### src/rtl/fft8_twiddle_scheduler_if.sv
// Butterfly descriptor handshake, twiddle ROM address and writeback strobe between
// the 8-point FFT scheduler (master) and the butterfly datapath (slave).
interface fft8_twiddle_scheduler_if;
    logic       bf_valid;
    logic       bf_ready;
    logic [2:0] bf_idx_a;
    logic [2:0] bf_idx_b;
    logic [1:0] bf_stage;
    logic [1:0] tw_addr;
    logic       wb_valid;

    modport master (
        output bf_valid, bf_idx_a, bf_idx_b, bf_stage, tw_addr,
        input  bf_ready, wb_valid
    );

    modport slave (
        input  bf_valid, bf_idx_a, bf_idx_b, bf_stage, tw_addr,
        output bf_ready, wb_valid
    );
endinterface

### src/rtl/fft8_twiddle_scheduler.sv
// Issues the 12 butterflies of a radix-2 DIT 8-point FFT, one stage at a time, with
// tw_addr leading the registered descriptor by one clock to match the twiddle ROM.
module fft8_twiddle_scheduler #(
    parameter int DRAIN_TIMEOUT = 64,
    parameter int MAX_OUT       = 4
) (
    input  logic clk,
    input  logic rst,
    input  logic start,
    output logic busy,
    output logic done,
    output logic err,
    fft8_twiddle_scheduler_if.master bf
);
    localparam int         OUT_W = $clog2(MAX_OUT + 1);
    localparam logic [7:0] TMO   = 8'(DRAIN_TIMEOUT);

    typedef enum logic [1:0] {S_IDLE, S_ISSUE, S_DRAIN, S_DONE} state_t;

    state_t           state_q, state_d;
    logic [1:0]       stage_q, stage_d;
    logic [2:0]       bfly_q, bfly_d;
    logic             bf_valid_q, bf_valid_d;
    logic [2:0]       idx_a_q, idx_a_d;
    logic [2:0]       idx_b_q, idx_b_d;
    logic [1:0]       bf_stage_q, bf_stage_d;
    logic [OUT_W-1:0] outst_q, outst_d;
    logic [7:0]       tmo_q, tmo_d;
    logic             err_q, err_d;

    logic       hs, wb_take, load;
    logic [1:0] ld_stage, ld_bfly;
    logic [1:0] tw_addr_c;

    function automatic logic [2:0] calc_idx_a(input logic [1:0] s, input logic [1:0] b);
        case (s)
            2'd0:    calc_idx_a = {b, 1'b0};
            2'd1:    calc_idx_a = {b[1], 1'b0, b[0]};
            default: calc_idx_a = {1'b0, b};
        endcase
    endfunction

    // Also valid on idx_a[1:0], whose low s bits equal b & (span-1).
    function automatic logic [1:0] calc_k(input logic [1:0] s, input logic [1:0] b);
        case (s)
            2'd0:    calc_k = 2'd0;
            2'd1:    calc_k = {b[0], 1'b0};
            default: calc_k = b;
        endcase
    endfunction

    assign hs      = bf_valid_q & bf.bf_ready;
    assign wb_take = bf.wb_valid & ((outst_q != '0) | hs);

    // NOTE: every _d gets a default before the case so no latches are inferred.
    always_comb begin
        state_d    = state_q;
        stage_d    = stage_q;
        bfly_d     = bfly_q;
        bf_valid_d = bf_valid_q;
        idx_a_d    = idx_a_q;
        idx_b_d    = idx_b_q;
        bf_stage_d = bf_stage_q;
        tmo_d      = tmo_q;
        err_d      = bf.wb_valid & ~wb_take;
        outst_d    = outst_q;
        load       = 1'b0;
        ld_stage   = stage_q;
        ld_bfly    = bfly_q[1:0];

        if (hs && !wb_take)      outst_d = outst_q + 1'b1;
        else if (!hs && wb_take) outst_d = outst_q - 1'b1;

        case (state_q)
            S_IDLE: begin
                if (start) begin
                    state_d = S_ISSUE;
                    stage_d = 2'd0;
                    bfly_d  = 3'd0;
                end
            end
            S_ISSUE: begin
                if (!bf_valid_q || bf.bf_ready) begin
                    if (bfly_q != 3'd4) begin
                        load = 1'b1;
                    end else begin
                        bf_valid_d = 1'b0;
                        tmo_d      = 8'd0;
                        state_d    = S_DRAIN;
                    end
                end
            end
            S_DRAIN: begin
                // Leaving the barrier loads butterfly 0 of the next stage directly (its k is 0).
                if (outst_d == '0) begin
                    if (stage_q == 2'd2) begin
                        state_d = S_DONE;
                    end else begin
                        stage_d  = stage_q + 2'd1;
                        ld_stage = stage_q + 2'd1;
                        ld_bfly  = 2'd0;
                        load     = 1'b1;
                        state_d  = S_ISSUE;
                    end
                end else if (tmo_q + 8'd1 == TMO) begin
                    err_d   = 1'b1;
                    outst_d = '0;
                    state_d = S_IDLE;
                end else begin
                    tmo_d = tmo_q + 8'd1;
                end
            end
            S_DONE:  state_d = S_IDLE;
            default: state_d = S_IDLE;
        endcase

        if (load) begin
            bf_valid_d = 1'b1;
            idx_a_d    = calc_idx_a(ld_stage, ld_bfly);
            idx_b_d    = idx_a_d + (3'd1 << ld_stage);
            bf_stage_d = ld_stage;
            bfly_d     = {1'b0, ld_bfly} + 3'd1;
        end
    end

    always_comb begin
        busy = (state_q == S_ISSUE) || (state_q == S_DRAIN);
        done = (state_q == S_DONE);
        if (load)                    tw_addr_c = calc_k(ld_stage, ld_bfly);
        else if (state_q == S_ISSUE) tw_addr_c = calc_k(bf_stage_q, idx_a_q[1:0]);
        else                         tw_addr_c = 2'd0;
    end

    // NOTE: sequential state uses non-blocking assignments only.
    always_ff @(posedge clk or posedge rst) begin
        if (rst) begin
            state_q    <= S_IDLE;
            stage_q    <= 2'd0;
            bfly_q     <= 3'd0;
            bf_valid_q <= 1'b0;
            idx_a_q    <= 3'd0;
            idx_b_q    <= 3'd0;
            bf_stage_q <= 2'd0;
            outst_q    <= '0;
            tmo_q      <= 8'd0;
            err_q      <= 1'b0;
        end else begin
            state_q    <= state_d;
            stage_q    <= stage_d;
            bfly_q     <= bfly_d;
            bf_valid_q <= bf_valid_d;
            idx_a_q    <= idx_a_d;
            idx_b_q    <= idx_b_d;
            bf_stage_q <= bf_stage_d;
            outst_q    <= outst_d;
            tmo_q      <= tmo_d;
            err_q      <= err_d;
        end
    end

    assign err         = err_q;
    assign bf.bf_valid = bf_valid_q;
    assign bf.bf_idx_a = idx_a_q;
    assign bf.bf_idx_b = idx_b_q;
    assign bf.bf_stage = bf_stage_q;
    assign bf.tw_addr  = tw_addr_c;
endmodule

### src/flat_wrapper.sv
// flat-port wrapper written by rule: the top's interface ports become plain ports
module fft8_twiddle_scheduler_flat 
#(
    parameter int DRAIN_TIMEOUT = 64,
    parameter int MAX_OUT       = 4
)
  (clk, rst, start, busy, done, err, bf_bf_valid, bf_bf_idx_a, bf_bf_idx_b, bf_bf_stage, bf_tw_addr, bf_bf_ready, bf_wb_valid);
  fft8_twiddle_scheduler_if bf_i ();
  input  logic clk;
  input  logic rst;
  input  logic start;
  output logic busy;
  output logic done;
  output logic err;
  output wire logic [$bits(bf_i.bf_valid)-1:0] bf_bf_valid;
  output wire logic [$bits(bf_i.bf_idx_a)-1:0] bf_bf_idx_a;
  output wire logic [$bits(bf_i.bf_idx_b)-1:0] bf_bf_idx_b;
  output wire logic [$bits(bf_i.bf_stage)-1:0] bf_bf_stage;
  output wire logic [$bits(bf_i.tw_addr)-1:0] bf_tw_addr;
  input wire logic [$bits(bf_i.bf_ready)-1:0] bf_bf_ready;
  input wire logic [$bits(bf_i.wb_valid)-1:0] bf_wb_valid;
  assign bf_bf_valid = bf_i.bf_valid;
  assign bf_bf_idx_a = bf_i.bf_idx_a;
  assign bf_bf_idx_b = bf_i.bf_idx_b;
  assign bf_bf_stage = bf_i.bf_stage;
  assign bf_tw_addr = bf_i.tw_addr;
  assign bf_i.bf_ready = bf_bf_ready;
  assign bf_i.wb_valid = bf_wb_valid;
  fft8_twiddle_scheduler #(.DRAIN_TIMEOUT(DRAIN_TIMEOUT), .MAX_OUT(MAX_OUT)) u_core (.clk(clk), .rst(rst), .start(start), .busy(busy), .done(done), .err(err), .bf(bf_i));
endmodule
### config.mk
export PLATFORM = ihp-sg13g2
export DESIGN_NAME = fft8_twiddle_scheduler_flat
export DESIGN_NICKNAME = d
export VERILOG_FILES = /design/src/rtl/fft8_twiddle_scheduler_if.sv /design/src/rtl/fft8_twiddle_scheduler.sv /design/src/flat_wrapper.sv
export SDC_FILE = /design/constraint.sdc
export NUM_CORES = 1
export LEC_CHECK = 0
export BUFFER_PORTS_ARGS = -buffer_cell sg13g2_buf_1
export CORE_MARGIN = 20
export CORE_UTILIZATION = 55
export DETAILED_ROUTE_END_ITERATION = 16
export PLACE_DENSITY_LB_ADDON = 0.15
export SLEW_MARGIN = 0
export SYNTH_ARGS = -nofsm -noshare
export SYNTH_HDL_FRONTEND = slang
export SYNTH_SLANG_ARGS = --single-unit
export TNS_END_PERCENT = 30
### constraint.sdc
create_clock -name clk -period 2.7 [get_ports clk]
set_clock_uncertainty 0.1 [all_clocks]
set_input_delay 0.54 -clock clk [delete_from_list [all_inputs] [get_ports clk]]
set_output_delay 0.54 -clock clk [all_outputs]
set_load 0.03 [all_outputs]
### ihp-sg13g2_excerpts/config.mk
# Some lines of ihp-sg13g2/config.mk
# A value set with ?= is a default, which the design's own settings replace.
export DONT_USE_CELLS += \
sg13g2_lgcp_1 \
sg13g2_sighold \
sg13g2_slgcp_1 \
sg13g2_dfrbp_2
export IO_PLACER_V ?= Metal2
export IO_PLACER_H ?= Metal3
export MIN_ROUTING_LAYER    ?= Metal2
export MAX_ROUTING_LAYER    ?= Metal5
### ihp-sg13g2_excerpts/tech.lef
# Some lines of ihp-sg13g2/lef/sg13g2_tech.lef
LAYER Metal1
  TYPE ROUTING ;
  DIRECTION HORIZONTAL ;
  PITCH 0.42 ;
  WIDTH 0.16 ;
END Metal1
LAYER Metal2
  TYPE ROUTING ;
  DIRECTION VERTICAL ;
  PITCH 0.48 ;
  WIDTH 0.20 ;
END Metal2
LAYER Metal3
  TYPE ROUTING ;
  DIRECTION HORIZONTAL ;
  PITCH 0.42 ;
  WIDTH 0.20 ;
END Metal3
LAYER Metal4
  TYPE ROUTING ;
  DIRECTION VERTICAL ;
  PITCH 0.48 ;
  WIDTH 0.20 ;
END Metal4
LAYER Metal5
  TYPE ROUTING ;
  DIRECTION HORIZONTAL ;
  PITCH 0.42 ;
  WIDTH 0.20 ;
END Metal5
# Some lines of ihp-sg13g2/lef/sg13g2_stdcell.lef
SITE CoreSite
  CLASS CORE ;
  SIZE 0.48 BY 3.78 ;
END CoreSite
### ihp-sg13g2_excerpts/setRC.tcl
# Some lines of ihp-sg13g2/setRC.tcl
# kohm/um and pF/um, for estimates until the routed wires are extracted.
set_layer_rc -layer Metal2 -resistance 2.53519E-03 -capacitance 1.69121E-04
set_layer_rc -layer Metal3 -resistance 1.54329E-03 -capacitance 1.82832E-04
set_layer_rc -layer Metal4 -resistance 6.31424E-04 -capacitance 1.66454E-04
set_layer_rc -layer Metal5 -resistance 6.84051E-04 -capacitance 8.57431E-05
set_wire_rc -signal -resistance 2.07259E-03 -capacitance 1.73072E-04
set_wire_rc -clock -resistance 2.48603E-03 -capacitance 1.44812E-04
### ihp-sg13g2_excerpts/cells.lib
/* Parts of the Liberty data used for synthesis and timing (excerpt, values as in the source). It
   holds, for a selection of cell families, the type with the most total area after synthesis of the
   first run. It also covers part of the worst setup path after layout of the first run. Some of
   that path's arcs have their delay table, with only the index points near the path's slews and
   loads. Where several tables fit an arc's edges, the slowest sets its delay; tables that set no
   delay on this path are left out. The other tables are samples, cut to their first index points.
   Everything else is left out. */
/* ihp-sg13g2/lib/sg13g2_stdcell_typ_1p20V_25C.lib */
library (sg13g2_stdcell_typ_1p20V_25C) {
  delay_model : table_lookup;
  capacitive_load_unit (1,pf);
  leakage_power_unit : "1pW";
  time_unit : "1ns";
  voltage_unit : "1V";
  input_threshold_pct_fall : 50;
  input_threshold_pct_rise : 50;
  nom_temperature : 25;
  nom_voltage : 1.2;
  output_threshold_pct_fall : 50;
  output_threshold_pct_rise : 50;
  slew_lower_threshold_pct_fall : 20;
  slew_lower_threshold_pct_rise : 20;
  slew_upper_threshold_pct_fall : 80;
  slew_upper_threshold_pct_rise : 80;
  operating_conditions (sg13g2_stdcell_typ_1p20V_25C) {
    process : 1;
    temperature : 25;
    voltage : 1.2;
  }
  lu_table_template (TIMING_DELAY_7x7ds1) {
    variable_1 : input_net_transition;
    variable_2 : total_output_net_capacitance;
  }
  power_lut_template (passive_POWER_7x1ds1) {
    variable_1 : input_transition_time;
  }
  cell (sg13g2_a21oi_1) {
    area : 9.072;
    cell_leakage_power : 114.477;
    pin (Y) {
      direction : "output";
      function : "!((A1*A2)+B1)";
      max_capacitance : 0.3;
    }
    pin (A1) {
      direction : "input";
      capacitance : 0.00301392;
    }
    pin (A2) {
      direction : "input";
      capacitance : 0.00304949;
    }
    pin (B1) {
      direction : "input";
      capacitance : 0.00287829;
    }
  }
  cell (sg13g2_a221oi_1) {
    area : 14.5152;
    pin (Y) {
      direction : "output";
      function : "!((A1*A2)+(B1*B2)+C1)";
      max_capacitance : 0.3;
      timing () {
        related_pin : "B1";
        timing_sense : negative_unate;
        timing_type : combinational;
        when : "(A1 * !A2 * B2 * !C1)";
        cell_rise (TIMING_DELAY_7x7ds1) {
          index_1 ("0.0186, 0.0966");
          index_2 ("0.001, 0.0234");
          values ( \
            "0.0954356, 0.296232", \
            "0.122105, 0.32595" \
          );
        }
      }
    }
    pin (A1) {
      direction : "input";
      capacitance : 0.00296655;
    }
    pin (A2) {
      direction : "input";
      capacitance : 0.00300247;
    }
    pin (B1) {
      direction : "input";
      capacitance : 0.00292453;
    }
    pin (B2) {
      direction : "input";
      capacitance : 0.00302059;
    }
    pin (C1) {
      direction : "input";
      capacitance : 0.0028559;
    }
  }
  cell (sg13g2_buf_1) {
    area : 7.2576;
    pin (X) {
      direction : "output";
      function : "A";
      max_capacitance : 0.3;
      timing () {
        related_pin : "A";
        timing_sense : positive_unate;
        timing_type : combinational;
        cell_fall (TIMING_DELAY_7x7ds1) {
          index_1 ("0.0186, 0.0966");
          index_2 ("0.001, 0.0234");
          values ( \
            "0.0526983, 0.107891", \
            "0.0854813, 0.142136" \
          );
        }
      }
    }
    pin (A) {
      direction : "input";
      capacitance : 0.00226339;
    }
  }
  cell (sg13g2_dfrbpq_1) {
    area : 48.9888;
    cell_leakage_power : 510.516;
    pin (Q) {
      direction : "output";
      function : "IQ";
      max_capacitance : 0.3;
    }
    pin (CLK) {
      direction : "input";
      capacitance : 0.00276968;
      internal_power () {
        rise_power (passive_POWER_7x1ds1) {
          index_1 ("0.0186, 0.0966");
          values ( \
            "0.0110468, 0.0106605" \
          );
        }
      }
    }
    pin (D) {
      direction : "input";
      capacitance : 0.00141962;
    }
    pin (RESET_B) {
      direction : "input";
      capacitance : 0.00508666;
    }
    ff (IQ,IQN) {
      clear : "RESET_B'";
      clocked_on : "CLK";
      next_state : "D";
    }
  }
  cell (sg13g2_mux2_1) {
    area : 18.144;
    cell_leakage_power : 246.339;
    pin (X) {
      direction : "output";
      function : "(!S*A0)+(S*A1)";
      max_capacitance : 0.3;
    }
    pin (A0) {
      direction : "input";
      capacitance : 0.00278055;
    }
    pin (A1) {
      direction : "input";
      capacitance : 0.00288461;
    }
    pin (S) {
      direction : "input";
      capacitance : 0.00505031;
    }
  }
  cell (sg13g2_nand2b_1) {
    area : 9.072;
    pin (Y) {
      direction : "output";
      function : "!(!A_N*B)";
      max_capacitance : 0.3;
      timing () {
        related_pin : "A_N";
        timing_sense : positive_unate;
        timing_type : combinational;
        cell_fall (TIMING_DELAY_7x7ds1) {
          index_1 ("0.0186, 0.0966");
          index_2 ("0.001, 0.0234, 0.039");
          values ( \
            "0.0626503, 0.158686, 0.222765", \
            "0.0948581, 0.191487, 0.25572" \
          );
        }
      }
    }
    pin (A_N) {
      direction : "input";
      capacitance : 0.00224218;
    }
    pin (B) {
      direction : "input";
      capacitance : 0.00302537;
    }
  }
  cell (sg13g2_nor2_1) {
    area : 7.2576;
    cell_leakage_power : 82.9235;
    pin (Y) {
      direction : "output";
      function : "!(A+B)";
      max_capacitance : 0.3;
    }
    pin (A) {
      direction : "input";
      capacitance : 0.00304068;
    }
    pin (B) {
      direction : "input";
      capacitance : 0.00291906;
    }
  }
  cell (sg13g2_o21ai_1) {
    area : 9.072;
    cell_leakage_power : 126.64;
    pin (Y) {
      direction : "output";
      function : "!((A1+A2)*B1)";
      max_capacitance : 0.3;
      timing () {
        related_pin : "B1";
        timing_sense : negative_unate;
        timing_type : combinational;
        when : "(!A1 * A2)";
        cell_rise (TIMING_DELAY_7x7ds1) {
          index_1 ("0.0186, 0.0966, 0.174, 0.3294");
          index_2 ("0.001, 0.0234, 0.039");
          values ( \
            "0.0262113, 0.103863, 0.156151", \
            "0.049992, 0.147256, 0.200681", \
            "0.0625123, 0.18345, 0.241251", \
            "0.0802571, 0.241576, 0.311932" \
          );
        }
      }
    }
    pin (A1) {
      direction : "input";
      capacitance : 0.00337155;
    }
    pin (A2) {
      direction : "input";
      capacitance : 0.0033406;
    }
    pin (B1) {
      direction : "input";
      capacitance : 0.00320963;
    }
  }
}
* Word level (Yosys, flattened, before mapping) *
Index checks and enable logic that the tools add are counted.

word-level totals
  flip-flop bits (word level) = 28
  output and inout bits = 14

cells by class
  shifts and indexed selects = 1
  reductions and logical operators = 23
  bitwise gates (word level) = 5
  add/sub/neg operators = 6
  muxes and demuxes = 46
  eq/ne operators = 15

operator list
  cell                                           count
  2-to-1 mux 8 bit                               4
  2-to-1 mux 2 bit                               15
  2-to-1 mux 3 bit                               9
  case mux 8 bit (2 select lines)                1
  case mux 2 bit (2 select lines)                3
  nonzero test 2 bit                             6
  2-to-1 mux 1 bit                               11
  adder 8 x 1 -> 8 bit, second input constant    1
  == test 8 x 7 -> 1 bit, second input constant  1
  != test 2 bit, second input constant           4
  case mux 2 bit (4 select lines)                1
  == test 2 x 1 -> 1 bit, second input constant  3
  == test 2 bit, second input constant           3
  zero test 2 bit                                3
  case mux 3 bit (2 select lines)                1
  AND reduction 5 bit                            1
  != test 2 x 1 -> 1 bit, second input constant  2
  AND reduction 2 bit                            2
  AND reduction 4 bit                            1
  adder 2 x 1 -> 3 bit, second input constant    1
  adder 3 x 1 -> 3 bit, second input constant    1
  adder 3 bit                                    1
  AND 1 bit                                      3
  zero test 1 bit                                3
  13 further kinds                               15

* Longest topological paths before layout *
Gate-level depths: netlist of the first run.

  word-level depth = 13
  gate-level depth with buffers = 7
  depth with buffers taken out = 5

* Worst setup path before layout of the first run *
Ideal clock, no wire load.

  kind = input-to-output
  start = input bf_bf_ready
  end = output bf_tw_addr[1]
  path slack = 655 ps
  buffers on the path = 0
  required time = 2060 ps
  stages on the path = 5
  arrival = 1405 ps
  cells stage by stage = nand3_1 nor3_1 a21o_1 mux2_1 o21ai_1

between the ends
  longest elaborated chain between the ends = 12
  elaborated cells on any way between the ends = 22
  classes of those cells = eq/ne (1); mux (11); bitwise (3); reduce/logical (7)

ends and longest elaborated chain
  element                                                    RTL line                                                    text
  start, declared                                            flat_wrapper.sv:20                                          input wire logic [$bits(bf_i.bf_ready)-1:0] bf_bf_ready;
  AND 1 bit                                                  fft8_twiddle_scheduler.sv:52                                assign hs = bf_valid_q & bf.bf_ready;
  OR 1 bit                                                   fft8_twiddle_scheduler.sv:53                                assign wb_take = bf.wb_valid & ((outst_q != '0) | hs);
  AND 1 bit                                                  fft8_twiddle_scheduler.sv:53
  logical AND 1 bit or zero test 1 bit (tied branches)       fft8_twiddle_scheduler.sv:72, fft8_twiddle_scheduler.sv:71
  2-to-1 mux 3 bit or logical AND 1 bit (tied branches)      fft8_twiddle_scheduler.sv:72, fft8_twiddle_scheduler.sv:71
  2-to-1 mux 3 bit                                           fft8_twiddle_scheduler.sv:71                                if (hs && !wb_take) outst_d = outst_q + 1'b1;
  zero test 3 bit                                            fft8_twiddle_scheduler.sv:95                                if (outst_d == '0) begin
  2-to-1 mux 2 bit                                           fft8_twiddle_scheduler.sv:95
  2-to-1 mux 2 bit                                           fft8_twiddle_scheduler.sv:74                                case (state_q)
  == test 2 x 1 -> 1 bit or zero test 2 bit (tied branches)  fft8_twiddle_scheduler.sv:45                                case (s)
  case mux 2 bit (2 select lines)                            fft8_twiddle_scheduler.sv:45
  2-to-1 mux 2 bit *                                         fft8_twiddle_scheduler.sv:129                               if (load) tw_addr_c = calc_k(ld_stage, ld_bfly);
  end, declared                                              flat_wrapper.sv:19                                          output wire logic [$bits(bf_i.tw_addr)-1:0] bf_tw_addr;

Every way passes the cells marked *; elsewhere a longest branch is shown, timed or not.

* Worst setup path in the final report of the first run *
  start = input bf_wb_valid
  end = output bf_tw_addr[0]

between the ends
  longest elaborated chain between the ends = 10
  elaborated cells on any way between the ends = 17
  classes of those cells = eq/ne (1); mux (10); bitwise (1); reduce/logical (5)

ends and longest elaborated chain
  element                                                    RTL line                                                    text
  start, declared                                            flat_wrapper.sv:21                                          input wire logic [$bits(bf_i.wb_valid)-1:0] bf_wb_valid;
  AND 1 bit *                                                fft8_twiddle_scheduler.sv:53
  logical AND 1 bit or zero test 1 bit (tied branches)       fft8_twiddle_scheduler.sv:72, fft8_twiddle_scheduler.sv:71
  2-to-1 mux 3 bit or logical AND 1 bit (tied branches)      fft8_twiddle_scheduler.sv:72, fft8_twiddle_scheduler.sv:71
  2-to-1 mux 3 bit *                                         fft8_twiddle_scheduler.sv:71
  zero test 3 bit *                                          fft8_twiddle_scheduler.sv:95
  2-to-1 mux 2 bit                                           fft8_twiddle_scheduler.sv:95
  2-to-1 mux 2 bit                                           fft8_twiddle_scheduler.sv:74
  == test 2 x 1 -> 1 bit or zero test 2 bit (tied branches)  fft8_twiddle_scheduler.sv:45
  case mux 2 bit (2 select lines)                            fft8_twiddle_scheduler.sv:45
  2-to-1 mux 2 bit *                                         fft8_twiddle_scheduler.sv:129

Marks and branches as above.

* Cells and area after synthesis of the first run, for the excerpt's cell types *
cells by type
  cell type                      count  area (µm²)
  dfrbpq_1                       28     1371.7
  a21oi_1                        20     181.4
  mux2_1                         10     181.4
  o21ai_1                        17     154.2
  nor2_1                         19     137.9
  a221oi_1                       7      101.6
  nand2b_1                       6      54.4
  buf_1                          1      7.3
  types not in the excerpt (24)  100    994.2
  total                          208    3184.2

* Slew, load and delay along the final worst setup path of the first run *
Extracted parasitics: loads include the wires, and delays are computed at the effective capacitance, not at the whole load.

start of the path
  kind = input-to-output
  input arrival = 0.5400 ns

arc by arc
  cell type  timing arc  edge in and out  input wire delay (ns)  input transition (ns)  fanout  load (pF)  cell delay (ns)  output arrival (ns)
  buf_1      A to X      fall to fall     0.0000                 0.0001                 5       0.0201     0.0915           0.6315
  nand2b_1   A_N to Y    fall to fall     0.0003                 0.0699                 2       0.0100     0.1224           0.7543
  a21o_2     A2 to X     fall to fall     0.0001                 0.0780                 6       0.0257     0.1916           0.9460
  a221oi_1   B1 to Y     fall to rise     0.0004                 0.0639                 4       0.0179     0.2640           1.2104
  nand4_1    D to Y      rise to fall     0.0002                 0.2803                 1       0.0042     0.1725           1.3832
  o21ai_1    B1 to Y     fall to rise     0.0000                 0.0984                 1       0.0034     0.0609           1.4442
  buf_1      A to X      rise to rise     0.0000                 0.0975                 1       0.0337     0.1779           1.6221

end of the path
  arrival = 1.6227 ns
  required time = 2.0600 ns
  path slack = 0.4373 ns

==> results by group, run 1 <==
Outcome
  • Status: completed

Yosys
  • Synth warn: 1
  • Mux cell area share after synthesis: 0.0570
  • Synth Instances: approximately 210
  • Distinct cells, synth: 32
  • Synth top area share: 0.431
  • Post-synthesis sequential area ratio: 0.431
  • Ys flop type: dfrbpq_1
  • Area share of xor/xnor cells in the synthesized design: 0.0137
  • Mapped Area: 3180 um2
  • Mapped Avg Cell Area: 15.3 um2
  • Top cells by area in the synthesized netlist: dfrbpq_1 (43%), a21oi_1 (5.7%), mux2_1 (5.7%), o21ai_1 (4.8%), nor2_1 (4.3%)
  • Main combinational cell family by area after synthesis: simple AND/OR/NAND/NOR gates
  • Cell taking the most area after synthesis: dfrbpq_1
  • Simple-gate share of the synthesized area: 0.260
  • Post-synthesis compound-gate area fraction: 0.172
  • Yosys reg bits: 28
  • Syn Nets: 213

CTS
  • Htree depth: 2
  • Total CTS buffers: 5
  • Clock Path Buffers: 2
  • Clk Tree Root Cell: buf_4
  • Worst skew pair latency: between 150 and 200 ps
  • TritonCTS sink count: 28
  • Setup bufs post-CTS: 0
  • Clock-pin slew on the worst setup and hold paths: 50 ps
  • Cts hold-fix bufs: 0
  • Resize count post-CTS: 0
  • CTS tree: built

Setup path
  • RR Endpoint: u_core.tmo_q[5]
  • Crit path launch type: input port
  • Worst setup EP type: primary output
  • Setup CP Type: input port to primary output
  • Worst r2r path cells: 5
  • Reg2reg setup slack: 1080 ps
  • Crit-path max FO: 6
  • Required time worst endpoint: 2060 ps
  • RR Startpoint: u_core.bf.bf_valid
  • Critical Path AT: 1620 ps

Detailed routing
  • WL Metal3: around 2300 um
  • Metal4 wire len: 218 um
  • Final ANT Viol Nets: 0
  • Iteration count of the initial detailed-routing pass: 4
  • Metal2 wire length: between 2000 and 3000 um
  • Via count: 1520
  • Final WL: around 5300 um
  • DRC Markers: 0
  • Avg Vias per Cell: approximately 6.5
  • Wire per inst: 23.0 um
  • Drt initial violations: 84

Timing
  • Min cycle time layout: 2260 ps
  • Final worst setup slack: 437 ps
  • Final Hold Vio Count: 0
  • Max-fanout violation count: 0
  • Final setup TNS: 0 ps
  • Final setup fails: 0
  • Tcrit/Tclk final: 0.838
  • Unrepaired setup endpoints after global routing: false
  • F_max: 0.442 GHz
  • Slew Viols, Final: 0
  • Slew HR: 0.799
  • Actual slew at the worst max-slew pin: between 500 and 600 ps

Floorplan
  • Die height: 116 um
  • Die ar.: 13500 um2
  • Width of the chip: 116 um
  • Initial Util: 0.585
  • Tap Cells: 0
  • CORE AREA: 5450 um2
  • Io pins: 19
  • # rows: 19

Global route
  • Largest net degree at the start of global routing: 9
  • First-pass GRT wire length: about 9300 um
  • Vias in the first global route: 1616
  • Total grt overflow: 0
  • Initial antenna violation count: 0
  • Total Routing Usage GR: 0.0586

Worst hold path
  • Beginning of the worst hold path: u_core.bf.bf_idx_a[2]
  • Worst hold path class: flip-flop to flip-flop
  • Hold EP: u_core.bf.bf_idx_a[2]
  • WHS Path Cells: 2

Place
  • Dpl hpwl: 4200 um
  • PortBufs: 18
  • GPL Wtd Cong: 0.526
  • Pre-CTS WS: 448 ps

Power
  • Worst ir drop on vdd: 2.56 mV
  • LEAKAGE: roughly 0.15 uW
  • PwrDens: 415 nW/um2
  • Total power: 1390 uW

Finish
  • Fill count: 291
  • Layout Nets: 240
  • Share of post-route cells with drive strength above 1: 0.0472
  • Area grow syn2layout: 4.96%
  • ANT cells: 0

Run
  • # Max-Cap Violations: 0
how the worst max path moves through the flow:
stage                start       endpoint  slack, ps  cells after the start
5_1_grt        bf_wb_valid  bf_tw_addr[0]        310                      7
2_1_floorplan  bf_bf_ready  bf_tw_addr[1]        660                      5
6_report       bf_wb_valid  bf_tw_addr[0]        440                      7
4_1_cts        bf_wb_valid  bf_tw_addr[0]        450                      7
3_3_place_gp   bf_bf_ready  bf_tw_addr[1]        480                      7
3_5_place_dp   bf_wb_valid  bf_tw_addr[0]        450                      7
registers in the layout, indices dropped and copies added, names as in the netlist:
register,cells
u_core.err,1
u_core.outst_q,3
u_core.bfly_q,3
u_core.bf.bf_valid,1
u_core.bf.bf_idx_a,3
u_core.bf.bf_stage,2
u_core.tmo_q,8
u_core.state_q,2
u_core.bf.bf_idx_b,3
u_core.stage_q,2
logic make-up (layout without fill, tap and decap cells):
logic type             after synthesis  after routing
flip-flops                          28             28
multiplexers                        10             10
AND/OR/NAND/NOR                     89             89
XOR/XNOR                             3              3
buffers and inverters               25             50
AO/OA/AOI/OAI                       53             53
cell type report:
type	instances	area (um2)	share of cell area
multi-input cells	155	1600	0.479
flip-flops and latches	28	1370	0.410
repair buffers	29	210	0.0630
inverters	16	87.1	0.0261
clock buffers	5	72.6	0.0217
critical path: stages:
cell and delay [ps]:
buf_1 90, nand2b_1 120, a21o_2 190, a221oi_1 260
nand4_1 170, o21ai_1 60, buf_1 180
synth_stat cells, types with 5 or more instances:
cell type / instances
mux2_1: 10
a221oi_1: 7
nor2b_1: 8
a21oi_1: 20
o21ai_1: 17
nand2_1: 11
inv_1: 16
nand2b_1: 6
nor2_1: 19
nand4_1: 6
and2_1: 10
dfrbpq_1: 28
a21o_1: 5
nand3_1: 10
metal layers:
metal / track usage / vias to the layer above / share of wire
Metal2: 0.151 / 678 / 0.53
Metal1: - / 802 / -
Metal5: 0 / - / 0
Metal4: 0.00385 / 0 / 0.041
Metal3: 0.0878 / 40 / 0.42
power breakdown:
group | switching (uW) | total (uW) | internal, uW
clock | 79.7 | 148 | 68.4
combinational | 287 | 460 | 173
sequential | 61.2 | 777 | 716
total | 428 | 1390 | 957
per-stage QoR:
step	hold slack [ps]	std cells	utilization	cell area [um2]
floorplan	189	208	-	3180
global placement	172	228	0.600	3270
detailed placement	183	228	0.600	3270
CTS	197	233	0.614	3340
global route	207	233	0.614	3340
finish	190	233	0.614	3340
cells in the final DEF (no fill, tap or decap):
cell      netlist  routed
a21o_1          5       5
a21o_2          1       1
a21oi_1        20      20
a221oi_1        7       7
a22oi_1         3       3
and2_1         10      10
and3_1          3       3
buf_1           1      29
buf_4           3       5
dfrbpq_1       28      28
inv_1          16      16
mux2_1         10      10
nand2_1        11      11
nand2b_1        6       6
nand2b_2        2       2
nand3_1        10      10
nand3b_1        2       2
nand4_1         6       6
nor2_1         19      19
nor2_2          1       1
nor2b_1         8       8
nor2b_2         1       1
nor3_1          2       2
nor3_2          1       1
nor4_1          2       2
o21ai_1        17      17
or2_1           1       1
or3_1           2       2
or4_1           2       2
xnor2_1         3       3
No activity file was read; power rests on OpenSTA's default activity.
==> inputs of run 2 (changes only) <==
CORE_UTILIZATION = 53   (was 55)
clock period = 1.95 ns   (was 2.7 ns; I/O delays follow)
==> run 2 against run 1 <==
Against the previous run:
- flip-flop and latch count unchanged
- first-iteration DRC count decreased by 12%
- die area up 2.5%
- design area up 2.0%
- utilization grew 0.066 points
- via count increased by 2.6%
- cell count is 3.4% higher
- non-clock buffer count grew 8
- power rose by 41%
- routed wire length grew 5.6%
- sequential power up 39%
- worst hold slack got worse by 5.7 ps
==> results by group, run 2 (same netlist as run 1, synthesis figures left out) <==
Global route
  • First-pass GRT wire length: 8980 um
  • Largest net degree at the start of global routing: 9
  • Vias in the first global route: 1500
  • Initial antenna violation count: 0
  • Total grt overflow: 0
  • Total Routing Usage GR: 0.0573

CTS
  • Clock-pin slew on the worst setup and hold paths: 50 ps
  • Cts hold-fix bufs: 0
  • Clock Path Buffers: 2
  • Total CTS buffers: 5
  • CTS tree: built
  • Htree depth: 2
  • TritonCTS sink count: 28
  • Worst skew pair latency: ~200 ps
  • Clk Tree Root Cell: buf_4

Timing
  • Actual slew at the worst max-slew pin: about 370 ps
  • Slew HR: 0.851
  • Final Hold Vio Count: 0
  • Slew Viols, Final: 0
  • Final setup fails: 0
  • Min cycle time layout: 1870 ps
  • F_max: 0.536 GHz
  • Min Hold Slack: 184 ps
  • Final worst setup slack: approximately 84 ps
  • Max-fanout violation count: 0
  • Tcrit/Tclk final: 0.957

Worst hold path
  • Hold EP: u_core.bf.bf_idx_a[2]
  • Beginning of the worst hold path: u_core.bf.bf_idx_a[2]
  • WHS Path Cells: 2
  • Worst hold path class: flip-flop to flip-flop

Finish
  • Non-Filler Instances: 241
  • Fin util: 0.614
  • Top reg by flops: u_core.tmo_q
  • Max reg flops: 8
  • Multi-input gate area: 1600 um2
  • Share of post-route cells with drive strength above 1: 0.0664
  • Area grow syn2layout: 7.07%
  • Reg area: around 1400 um2
  • ANT cells: 0
  • Most common cell after layout, fill and taps aside: buf_1
  • Fill count: around 320
  • Layout Nets: 248
  • Most frequent cells in the layout: buf_1 (32), dfrbpq_1 (28), a21oi_1 (20)
  • Post-route cell area: 3410 um2

Place
  • DP Area: 3330 um2
  • PortBufs: 18
  • # placed instances: 235
  • Pre-CTS WS: 91.0 ps
  • GPL Wtd Cong: approximately 0.48
  • Dpl hpwl: 4410 um

Outcome
  • Status: completed

Setup path
  • CP max-delay cell: a21o_2
  • Worst path cell trace: buf_1 -> nand2_1 -> a21o_2 -> a221oi_1 -> buf_2 -> a21oi_1 -> o21ai_1 -> buf_2
  • Critical Path Max Stage Delay: 190 ps
  • Worst path top cell family by delay: compound AO/OA/AOI/OAI gates
  • Crit-path max FO: 6
  • Required time worst endpoint: 1460 ps
  • Reg2reg setup slack: roughly 460 ps
  • Worst setup EP type: primary output
  • RR Startpoint: u_core.state_q[1]
  • Crit path launch type: input port
  • Setup CP Type: input port to primary output
  • RR Endpoint: u_core.bf.bf_stage[1]
  • Buf+Inv Stages, Crit Path: 3
  • Crit-path most repeated cell: buf_2
  • Worst r2r path cells: 7
  • Critical Path AT: 1380 ps

Power
  • LEAKAGE: 0.145 uW
  • Clk network pwr share: 0.110
  • PwrDens: 573 nW/um2
  • Combinational fraction of design power: 0.335
  • Switch share: 0.315
  • Worst ir drop on vdd: 4.38 mV
  • Net Sw Power: 614 uW
  • Internal: 1340 uW
  • Flop pwr share: 0.554

Detailed routing
  • DRC Markers: 0
  • Wire per inst: 23.4 um
  • Final WL: 5650 um
  • Drt initial violations: 74
  • Via count: 1560
  • Iteration count of the initial detailed-routing pass: 4
  • Final ANT Viol Nets: 0
  • Avg Vias per Cell: 6.47

Floorplan
  • Initial Util: 0.574
  • Width of the chip: between 100 and 150 um
  • # rows: 19
  • Io pins: 19
  • Die height: 118 um
  • Tap Cells: 0
  • Die ar.: 13800 um2
  • CORE AREA: 5550 um2

Run
  • # Max-Cap Violations: 0
-- run 2: changes by cell type in the layout (fill, tap and decap cells not counted), sizes merged --
cell / previous run / this run
buf: 34 / 42
-- run 2: worst min-delay path, cell delays in order (launching register included) --
cell,delay [ps]
dfrbpq_1,180
nand2_1,30
o21ai_1,40
-- run 2: final cells by class --
type                            count  share of cell area
Timing Repair Buffer               37              0.0814
Clock buffer                        5              0.0213
Inverter                           16              0.0255
Sequential cell                    28               0.402
Multi-Input combinational cell    155               0.469
-- run 2: worst max path at each step --
| stage | slack (ps) | startpoint | cells after the start | endpoint |
|---|---|---|---|---|
| final | 80 | bf_bf_ready | 8 | bf_tw_addr[1] |
| after global routing | -20 | u_core.state_q[0] | 8 | bf_tw_addr[1] |
| after CTS | 60 | u_core.state_q[1] | 8 | bf_tw_addr[1] |
| after detailed placement | 90 | bf_bf_ready | 7 | bf_tw_addr[1] |
| after global placement | 90 | bf_bf_ready | 8 | bf_tw_addr[1] |
| after floorplan | 210 | bf_bf_ready | 5 | bf_tw_addr[1] |
-- run 2: stage by stage --
stage	setup TNS, ps	power, uW
after floorplan	0	1580
final	0	1950
after CTS	0	1950
after detailed placement	0	1740
after global placement	0	1730
after global routing	-22.5	2060
-- run 2: per-layer routing --
layer   wire length [um]  vias to the layer above  GRT usage
Metal1                 -                      817          -
Metal3              2510                       33     0.0905
Metal4               110                        6          0
Metal2              3010                      704      0.146
Metal5                19                        -          0
-- run 2: repair_timing --
| item | CTS | global route |
|---|---|---|
| endpoints found under the setup margin | 0 | 2 |
| setup buffers | 0 | 1 |
| gates resized for setup | 0 | 2 |
-- run 2: power groups by stage --
stage	sequential (uW)	combinational [uW]	clock, uW
2_1_floorplan	1130	449	0
3_3_place_gp	1090	637	0
3_5_place_dp	1090	645	0
4_1_cts	1080	648	219
5_1_grt	1100	723	237
6_report	1080	655	215
==> inputs of run 3 (changes only) <==
CORE_UTILIZATION = 50   (was 53)
SLEW_MARGIN = 20   (was 0)
==> run 3 against run 2 <==
Against the previous run:
- setup slack lost 5.0 ps
- combinational power up 6.4%
- critical path type unchanged
- critical endpoint is now bf_tw_addr[0]
- highest routed layer unchanged
- worst hold slack improved by 7.9 ps
- critical path depth unchanged
- flip-flop and latch count did not move
- via count up 6.3%
- fmax fell by 0.27%
- largest power group unchanged
==> results by group, run 3 (same netlist as run 1, synthesis figures left out) <==
Outcome
  • Status: completed

Timing
  • Slew Viols, Final: 0
  • Final worst setup slack: 78.7 ps
  • Tcrit/Tclk final: 0.960
  • Max-fanout violation count: 0
  • Min Hold Slack: a little under 200 ps
  • Slew HR: 0.847
  • Min cycle time layout: roughly 1900 ps
  • Final Hold Vio Count: 0
  • Actual slew at the worst max-slew pin: 384 ps
  • Final setup fails: 0
  • F_max: 0.534 GHz

Finish
  • Fill count: ~340
  • Most frequent cells in the layout: buf_1 (45), dfrbpq_1 (26), a21oi_1 (20)
  • Area grow syn2layout: 11.1%
  • Post-route cell area: 3540 um2
  • Multi-input gate area: around 1600 um2
  • Share of post-route cells with drive strength above 1: 0.0863
  • Fin util: 0.591
  • Reg area: 1380 um2
  • Max reg flops: 8
  • Non-Filler Instances: 255
  • Layout Nets: 262
  • Most common cell after layout, fill and taps aside: buf_1
  • Top reg by flops: u_core.tmo_q
  • ANT cells: 0

Power
  • Net Sw Power: 624 uW
  • Worst ir drop on vdd: about 4.5 mV
  • Internal: 1370 uW
  • Clk network pwr share: 0.105
  • PwrDens: 563 nW/um2
  • LEAKAGE: 0.166 uW
  • Combinational fraction of design power: 0.350
  • Switch share: 0.313
  • Flop pwr share: 0.545

Setup path
  • Worst setup EP type: primary output
  • Crit-path max FO: 6
  • Crit path launch type: input port
  • Reg2reg setup slack: 150 ps
  • Setup CP Type: input port to primary output
  • Required time worst endpoint: 1460 ps
  • Critical Path AT: 1380 ps

CTS
  • CTS tree: built
  • Worst skew pair latency: roughly 200 ps
  • TritonCTS sink count: 28
  • Clock Path Buffers: 2
  • Htree depth: 2
  • Clk Tree Root Cell: buf_4
  • Total CTS buffers: 5
  • Clock-pin slew on the worst setup and hold paths: roughly 50 ps
  • Cts hold-fix bufs: 0

Place
  • PortBufs: 18
  • Dpl hpwl: 4630 um
  • DP Area: 3310 um2
  • GPL Wtd Cong: 0.474
  • # placed instances: ~230
  • Pre-CTS WS: 10.5 ps

Floorplan
  • Die height: around 120 um
  • Initial Util: 0.532
  • Io pins: 19
  • # rows: 20
  • Die ar.: 14400 um2
  • Width of the chip: 120 um
  • Tap Cells: 0
  • CORE AREA: 5990 um2

Global route
  • Total Routing Usage GR: 0.0601
  • Total grt overflow: 0
  • Initial antenna violation count: 0
  • First-pass GRT wire length: 9870 um
  • Vias in the first global route: 1631
  • Largest net degree at the start of global routing: 9

Detailed routing
  • Final ANT Viol Nets: 0
  • Avg Vias per Cell: roughly 6.5
  • Via count: around 1700
  • Wire per inst: 23.7 um
  • Drt initial violations: 88
  • Iteration count of the initial detailed-routing pass: 4
  • DRC Markers: 0
  • Final WL: 6050 um

Worst hold path
  • Worst hold path class: flip-flop to flip-flop

Run
  • # Max-Cap Violations: 0
==> run 3: power groups by stage <==
stage | clock, uW | combinational (uW) | sequential [uW]
after CTS | 215 | 645 | 1080
final | 209 | 697 | 1090
after global placement | 0 | 632 | 1080
after global routing | 234 | 774 | 1100
after detailed placement | 0 | 641 | 1090
after floorplan | 0 | 449 | 1130
==> run 3: per-stage QoR <==
stage	total power [uW]	TNS (ps)
detailed placement	1730	0
CTS	1940	0
finish	1990	0
global route	2110	-57.4
floorplan	1580	0
global placement	1720	0
==> run 3: final timing paths <==
path                                        from               endpoint  cells after the start
min in group asynchronous                    rst      u_core.outst_q[1]                      2
max reg2reg                    u_core.outst_q[0]      u_core.outst_q[1]                     19
max in group asynchronous                    rst        u_core.tmo_q[2]                      4
min reg2reg                u_core.bf.bf_idx_a[2]  u_core.bf.bf_idx_a[2]                      2
max                                  bf_wb_valid          bf_tw_addr[0]                      8
min                        u_core.bf.bf_idx_a[2]  u_core.bf.bf_idx_a[2]                      2
==> run 3: cell type report <==
cell class / instances / area share
clock buffers: 5 / 0.0205
inverters: 16 / 0.0246
multi-input cells: 155 / 0.457
flip-flops and latches: 28 / 0.389
repair buffers: 51 / 0.109
==> run 3: routing by layer <==
metal	routed length, um	vias up	track usage	part of all wire
Metal4	314	2	0	0.052
Metal1	-	848	-	-
Metal3	2460	61	0.0890	0.41
Metal5	14	-	0	0.0023
Metal2	3260	748	0.161	0.54
==> run 3: repair_timing <==
item	in CTS	in global routing
gates resized for setup	0	8
setup buffers	0	17
endpoints found under the setup margin	0	2
endpoints found under the hold margin	0	0
==> run 3: worst max-delay path, stage by stage <==
cell and delay [ps]:
buf_1 90, nand2b_1 120, a21o_2 190, a221oi_1 150
buf_2 120, nand4_1 120, o21ai_1 60, buf_2 150
